### config.mk
export PLATFORM = ihp-sg13g2
export DESIGN_NAME = branch_metric_gen
export DESIGN_NICKNAME = d
export VERILOG_FILES = /design/src/rtl/bmu_pkg.sv /design/src/rtl/bm_label_calc.sv /design/src/rtl/branch_metric_gen.sv
export SDC_FILE = /design/constraint.sdc
export NUM_CORES = 1
export LEC_CHECK = 0
export BUFFER_PORTS_ARGS = -buffer_cell sg13g2_buf_2
export CAP_MARGIN = 20
export CORE_MARGIN = 24
export CORE_UTILIZATION = 61
export DETAILED_ROUTE_END_ITERATION = 6
export HOLD_SLACK_MARGIN = 0.1
export PLACE_DENSITY = 0.95
export SKIP_LAST_GASP = 1
export SYNTH_ARGS = -nofsm -noshare
export SYNTH_HDL_FRONTEND = slang
export SYNTH_HIERARCHICAL = 1
export SYNTH_SLANG_ARGS = --single-unit
### constraint.sdc
create_clock -name clk -period 1.9 [get_ports clk]
set_input_delay 0.19 -clock clk [delete_from_list [all_inputs] [get_ports clk]]
set_output_delay 0.19 -clock clk [all_outputs]
set_load 0.1 [all_outputs]
### src/rtl/bmu_pkg.sv
// Shared sizing helpers and FSM state type for the branch metric generator.
package bmu_pkg;

  typedef enum logic {
    IDLE  = 1'b0,
    SHIFT = 1'b1
  } state_t;

  function automatic int clog2(input int x);
    int r;
    int v;
    r = 0;
    v = 1;
    while (v < x) begin
      v = v << 1;
      r++;
    end
    return r;
  endfunction

  // Widest metric is every code bit at full distance (2**Q-1) from its label bit.
  function automatic int calc_m_w(input int n_out, input int q);
    return clog2(n_out * ((1 << q) - 1) + 1);
  endfunction

  function automatic int calc_s(input int word_w, input int n_out, input int q);
    return word_w / (n_out * q);
  endfunction

  function automatic int calc_l(input int n_out);
    return 1 << n_out;
  endfunction

  function automatic int calc_idx_w(input int s);
    return (clog2(s) < 1) ? 1 : clog2(s);
  endfunction

endpackage

### src/rtl/bm_label_calc.sv
// Combinational branch metrics for every codeword label of one received symbol;
// masked (punctured) code bits contribute nothing to any label.
module bm_label_calc
  import bmu_pkg::*;
#(
  parameter  int N_OUT = 2,
  parameter  int Q     = 1,
  localparam int L     = calc_l(N_OUT),
  localparam int M_W   = calc_m_w(N_OUT, Q)
) (
  input  logic [N_OUT*Q-1:0] sym,
  input  logic [N_OUT-1:0]   mask,
  output logic [L*M_W-1:0]   bm_bus
);

  localparam logic [Q-1:0] E_MAX = '1;

  for (genvar l = 0; l < L; l++) begin : g_label
    logic [M_W-1:0] acc;

    // NOTE: acc gets a default before the loop so every path assigns it and no latch is inferred.
    always_comb begin
      acc = '0;
      for (int i = 0; i < N_OUT; i++) begin
        if (mask[i]) begin
          if (((l >> i) & 1) != 0) acc = acc + M_W'(E_MAX - sym[i*Q +: Q]);
          else                     acc = acc + M_W'(sym[i*Q +: Q]);
        end
      end
    end

    assign bm_bus[l*M_W +: M_W] = acc;
  end

endmodule

### src/rtl/branch_metric_gen.sv
// Serialises packed received words into symbols and registers their branch metrics.
// Define PUNCT_EN to add the per-code-bit puncture mask input.
module branch_metric_gen
  import bmu_pkg::*;
#(
  parameter  int WORD_W = 16,
  parameter  int N_OUT  = 2,
  parameter  int Q      = 1,
  localparam int SYM_W  = N_OUT * Q,
  localparam int S      = calc_s(WORD_W, N_OUT, Q),
  localparam int L      = calc_l(N_OUT),
  localparam int M_W    = calc_m_w(N_OUT, Q),
  localparam int IDX_W  = calc_idx_w(S)
) (
  input  logic               clk,
  input  logic               rst,
  input  logic               en_brch,
`ifdef PUNCT_EN
  input  logic [WORD_W/Q-1:0] punct,
`endif
  input  logic [WORD_W-1:0]  data,
  input  logic               in_valid,
  output logic               in_ready,
  output logic               bm_valid,
  output logic [L*M_W-1:0]   bm_bus,
  output logic [SYM_W-1:0]   sym_rx,
  output logic [IDX_W-1:0]   sym_idx,
  output logic               word_last
);

  state_t              state;
  logic [WORD_W-1:0]   sr;
  logic [IDX_W-1:0]    cnt;
  logic [N_OUT-1:0]    mask;
  logic [SYM_W-1:0]    sym_cur;
  logic [SYM_W-1:0]    sym_vis;
  logic [L*M_W-1:0]    bm_next;
  logic                advance;
  logic                last_sym;
  logic                accept;

`ifdef PUNCT_EN
  logic [WORD_W/Q-1:0] psr;
  assign mask = psr[WORD_W/Q-1 -: N_OUT];
`else
  assign mask = '1;
`endif

  assign sym_cur = sr[WORD_W-1 -: SYM_W];

  for (genvar i = 0; i < N_OUT; i++) begin : g_vis
    assign sym_vis[i*Q +: Q] = mask[i] ? sym_cur[i*Q +: Q] : '0;
  end

  bm_label_calc #(
    .N_OUT (N_OUT),
    .Q     (Q)
  ) u_calc (
    .sym    (sym_vis),
    .mask   (mask),
    .bm_bus (bm_next)
  );

  assign advance  = (state == SHIFT) && en_brch;
  assign last_sym = (cnt == IDX_W'(S - 1));
  // Ready on the last symbol's cycle lets the next word load with no bubble.
  assign in_ready = (state == IDLE) || (advance && last_sym);
  assign accept   = in_valid && in_ready;

  // NOTE: non-blocking assignments make every register sample pre-edge values; the
  // accept branch comes last so a reload overrides the shift in the same cycle.
  always_ff @(posedge clk) begin
    if (rst) begin
      state     <= IDLE;
      sr        <= '0;
      cnt       <= '0;
      bm_valid  <= 1'b0;
      bm_bus    <= '0;
      sym_rx    <= '0;
      sym_idx   <= '0;
      word_last <= 1'b0;
`ifdef PUNCT_EN
      psr       <= '0;
`endif
    end else begin
      bm_valid  <= advance;
      word_last <= advance && last_sym;
      if (advance) begin
        bm_bus  <= bm_next;
        sym_rx  <= sym_vis;
        sym_idx <= cnt;
        sr      <= sr << SYM_W;
        cnt     <= cnt + IDX_W'(1);
`ifdef PUNCT_EN
        psr     <= psr << N_OUT;
`endif
      end
      if (accept) begin
        state <= SHIFT;
        sr    <= data;
        cnt   <= '0;
`ifdef PUNCT_EN
        psr   <= punct;
`endif
      end else if (advance && last_sym) begin
        state <= IDLE;
      end
    end
  end

endmodule

; Word-level counts from Yosys, hierarchy flattened
; Index checks and enable logic that the tools add are counted.
[word_totals]
register_bits = 35
input_bits = 20
out_inout_bits = 16
[classes]
add_sub_neg = 7
n_eq_ne = 1
muxes = 4
bitwise = 1
n_reduce_logical = 7
[op_table]
columns = cell, n
row1 = 16-bit 2-to-1 mux, 2
row2 = 2-bit nonzero test, 2
row3 = "1-bit by 1-bit subtractor with 2-bit output, first input constant", 2
row4 = "3-bit by 1-bit adder with 3-bit output, second input constant", 1
row5 = "3-bit == test, second input constant", 1
row6 = 1-bit logical AND, 3
row7 = 1-bit by 1-bit adder with 2-bit output, 1
row8 = 1-bit by 2-bit adder with 2-bit output, 1
row9 = 2-bit by 1-bit adder with 2-bit output, 1
row10 = 2-bit adder, 1
row11 = 1-bit 2-to-1 mux, 2
row12 = 2-bit OR reduction, 1
row13 = 1-bit logical OR, 1
row14 = 1-bit NOT, 1

; Depth between registers and ports, before layout
[depth]
depth_word = 5
depth_mapped = 5
mapped_depth_nobuf = 4

; Cells and area by module
; The synthesis kept the hierarchy.
[modules_own_cells]
columns = module, n_inst, cells_each, area_per_inst_um2, seq_area_each_um2
row1 = branch_metric_gen, 1, 200, 3409.2, 1714.6
row2 = bm_label_calc, 1, 13, 137.9, 0.0

; Worst setup path before layout
; Ideal clock, no wire load.
[synth_path]
path_kind = reg-to-reg
start = register state
end = register state
setup_time_ps = 142
arrival_ps = 1083
setup_slack_ps = 675
path_stages_with_launch = 5
n_path_buf = 2
synth_period_minus_slack_ps = 1225
cell_sequence = dfrbpq_1 -> buf_2 -> buf_2 -> nand2_1 -> a21oi_1
[synth_between]
elab_chain_len = 5
word_cells_on_any_way = 7
cone_classes = mux: 1 / bitwise: 1 / reduce/logical: 5
[synth_lines]
columns = element, line
row1 = "start, declared", branch_metric_gen.sv:31  ; state_t state;
row2 = "start signal, assigned", branch_metric_gen.sv:74  ; state <= IDLE;
row3 = "start signal, assigned", branch_metric_gen.sv:99  ; state <= SHIFT;
row4 = "start signal, assigned", branch_metric_gen.sv:106  ; state <= IDLE;
row5 = 1-bit logical AND, branch_metric_gen.sv:64  ; assign advance = (state == SHIFT) && en_brch;
row6 = 1-bit logical AND, branch_metric_gen.sv:67  ; assign in_ready = (state == IDLE) || (advance && last_sym);
row7 = 1-bit logical OR (*), branch_metric_gen.sv:67
row8 = named net in_ready, branch_metric_gen.sv:23  ; output logic in_ready,
row9 = 1-bit logical AND (*), branch_metric_gen.sv:68  ; assign accept = in_valid && in_ready;
row10 = 1-bit 2-to-1 mux or 2-bit nonzero test (tied branches), -
; Mark *: on every way through the listed nets, which the timed path passes. The rest lies on a longest branch.
; A chain may end at the register's enable or synchronous reset.

; Worst setup path after layout
[layout_path]
start = register cnt[0]
end = register sr[12]
[layout_between]
elab_chain_len = 5
word_cells_on_any_way = 6
cone_classes = eq/ne: 1 / mux: 1 / reduce/logical: 4
[layout_lines]
columns = element, line
row1 = "start, declared", branch_metric_gen.sv:33  ; logic [IDX_W-1:0] cnt;
row2 = "start signal, assigned", branch_metric_gen.sv:93  ; cnt <= cnt + IDX_W'(1);
row3 = 3-bit == test (*), branch_metric_gen.sv:65  ; assign last_sym = (cnt == IDX_W'(S - 1));
row4 = 1-bit logical AND (*), branch_metric_gen.sv:67
row5 = 1-bit logical OR (*), branch_metric_gen.sv:67
row6 = 1-bit logical AND (*), branch_metric_gen.sv:68
row7 = 16-bit 2-to-1 mux or 2-bit nonzero test (tied branches), -
row8 = "end signal, assigned", branch_metric_gen.sv:92  ; sr <= sr << SYM_W;
row9 = "end signal, assigned", branch_metric_gen.sv:100  ; sr <= data;
row10 = "end, declared", branch_metric_gen.sv:32  ; logic [WORD_W-1:0] sr;
; Every way passes the cells marked *; elsewhere a longest branch is shown, timed or not.

==> qor.csv <==
stage;metric;value;unit
synth;Cells after Synth;213;
layout;Design Area, Final;0.00430;mm²
outcome;status;completed;
timing;Final Hold Slack;0.154;ns
route;final WL;6.20;mm
timing;setup TNS;0;ns
route;vias per inst;5.34;
synth;Compound-Gate Fraction of Synth Area;7.26;%
worst_setup_path;Setup crit end kind;flop;
clock_network;post-CTS sizing;0;
timing;Final min period;1.24;ns
global_route;initial antenna violation count;0;
layout;# diodes;0;
timing;final cycle utilization of the critical path;65.1;%
synth;post-synthesis simple-gate area fraction;33.1;%
synth;yosys warns;4;
pwr;clock network fraction of design power;22.1;%
floorplan;Die Area;0.0154;mm²
route;initial drt markers;95;
hold_path;worst hold path startpoint;data[0];
run;maxcap violations;0;
timing;Fin. Hold Viols;0;
synth;Yosys top cell by area;dfrbpq_1;
clock_network;Clock Sinks;35;
floorplan;# IOs;36;
placed_design;Placed Instance Area;0.00414;mm²
layout;ratio of cells with drive above 1 in the final layout;23.1;%
clock_network;Clock Latency Late Sink;0.22;ns
global_route;largest net degree at the start of global routing;9;
timing;skew final;0.00381;ns
floorplan;starting density of the core;65.1;%
floorplan;Die Y;124;µm
floorplan;row cnt;19;
synth;top cells by area, synth;dfrbpq_1 48%, nor2_1 8.6%, nor4_2 8.6%;
worst_setup_path;Startpoint Class;flop;
clock_network;CTS buffer count;9;
global_route;number of global-route vias before repair;1693;
worst_setup_path;CP Launch Point;cnt[0];
clock_network;post-CTS setup buffers;0;
route;post-route ant nets;0;
worst_setup_path;crit path DAT;1.33;ns
route;drt first pass iters;4;
layout;most frequent cells in the layout;42 x nor2_1, 40 x tiehi, 35 x dfrbpq_1, 35 x buf_2, 32 x nand2_1;
synth;xor and xnor area share after synthesis;2.46;%
pwr;combinational power share;11.7;%
clock_network;CTS tree;done;
route;routed len/inst;20.5;µm
global_route;global-route wire length before repair;10.2;mm
hold_path;Hold Path Class;in -> reg;
clock_network;clock transition at the registers of the reported paths;0.04;ns
synth;top cell type's share of synthesized area;48.3;%
floorplan;chip width;124;µm
timing;setup ws final;0.664;ns
pwr;net switching power;305;µW
pwr;LEAKAGE;0.0958;µW
global_route;gr ovfl total;0;
pwr;Pint;1290;µW
placed_design;port buffer count;35;
clock_network;CTS max path bufs;2;
pwr;register share of total power;66.3;%
route;WL Metal2;3.43;mm
clock_network;Root Driver;buf_4;
synth;largest family of logic cells by synthesized area;simple AND/OR/NAND/NOR gates;
layout;nets;320;
layout;synth-to-layout area growth;21.1;%
route;Top Layer Used;Metal4;
synth;syn avg cell area;16.7;µm²
synth;distinct cell type count after synthesis;26;
floorplan;Tap Cells;0;
clock_network;Post-CTS Hold Buffers;0;
pwr;maximum vdd drop;2.72;mV
worst_setup_path;Max Fanout on Critical Path;8;
route;Via Count;1618;
route;DRC;0;
synth;Seq/Total Area, Yosys;48.3;%
timing;max-fanout violation count;0;
global_route;GRT Overall Usage;5.83;%
placed_design;Place WS;0.637;ns
timing;Slew @ Worst Pin;0.340;ns
pwr;switching share of power;19.1;%
layout;commonest non-fill, non-tap cell in the layout;nor2_1;
timing;Fmax achieved;809;MHz
timing;final setup fails;0;
placed_design;hpwl dp;4.90;mm
timing;Rel. slew slack;86.4;%
worst_setup_path;Critical Path RT;2.00;ns
route;routed length on Metal3;2.62;mm
placed_design;Final GP Congestion;0.500;
floorplan;core area;0.00545;mm²
timing;Slew Viols, Final;0;
clock_network;H-tree depth;3;
worst_setup_path;Reg-to-Reg Start;cnt[0];
synth;register bit total from synthesis;35;
synth;Post-Syn Area;0.00355;mm²
synth;multiplexer area fraction after synthesis;5.01;%
pwr;PwrDens;372;mW/mm²
worst_setup_path;WS Path Type;reg -> reg;
timing;RSZ-0062 raised after global routing;no;
route;wire length on Metal4;147;µm
final timing paths:
path                     end  cells after the start  slack [ns]
setup / recovery      sr[12]                      5        0.66
hold / removal         sr[0]                      3        0.15
setup reg to reg      sr[12]                      5        0.66
hold reg to reg   sym_idx[0]                      2        0.30
cells by family (layout without fill, tap and decap cells):
group | after synthesis | in the layout
flops | 35 | 35
simple gates | 119 | 119
mux | 9 | 9
buf+inv | 15 | 66
xor+xnor | 6 | 6
other cells | 1 | 40
compound gates | 28 | 28
per-stage QoR:
step / utilization, % / instances / total power [µW]
detailed placement: 76.0 / 289 / 1250
finish: 78.9 / 303 / 1600
global route: 78.9 / 303 / 1660
global placement: 76.0 / 289 / 1250
CTS: 78.9 / 303 / 1610
floorplan: - / 252 / 1210
Yosys cell counts:
master / instances
nor2_1: 42
dfrbpq_1: 35
nand2_1: 32
a21oi_1: 16
nor4_2: 14
nand2b_1: 10
o21ai_1: 10
buf_1: 8
mux2_2: 8
nand3b_1: 8
buf_2: 4
xor2_1: 4
nand3_1: 3
a22oi_1: 2
and2_1: 2
inv_1: 2
nor2b_2: 2
nor3_1: 2
xnor2_1: 2
and4_1: 1
buf_8: 1
mux2_1: 1
nand2_2: 1
nand2b_2: 1
nand4_1: 1
tiehi: 1
worst max-delay path: stages (launching register included):
cell and delay [ns]:
dfrbpq_1 0.26, and4_1 0.20, buf_1 0.22, o21ai_1 0.24
nor2_1 0.14, nor4_2 0.06
sequential cells by signal (all words and copies together) (netlist names):
signal and count:
sr 16, bm_bus 8, cnt 3, sym_idx 3
sym_rx 2, bm_valid 1, state 1, word_last 1
final cells by class:
cell class / count / area (µm²)
Clock buffer: 9 / 131
Tie cell: 40 / 290
Clock inverter: 5 / 27.2
Inverter: 2 / 10.9
Sequential cell: 35 / 1710
Timing Repair Buffer: 50 / 426
Fill cell: 227 / 1150
Multi-Input combinational cell: 162 / 1700
power by group through the flow:
stage | sequential, µW | combinational (µW) | clock (µW)
2_1_floorplan | 1090 | 120 | 0
3_3_place_gp | 1070 | 179 | 0
3_5_place_dp | 1070 | 184 | 0
4_1_cts | 1060 | 185 | 365
5_1_grt | 1060 | 206 | 398
6_report | 1060 | 186 | 353
metal layers:
metal | global-route usage, % | vias to the layer above
Metal1 | - | 883
Metal3 | 8.60 | 27
Metal4 | 0 | 0
Metal5 | 0 | -
Metal2 | 15.5 | 708
No activity file was read; power rests on OpenSTA's default activity.
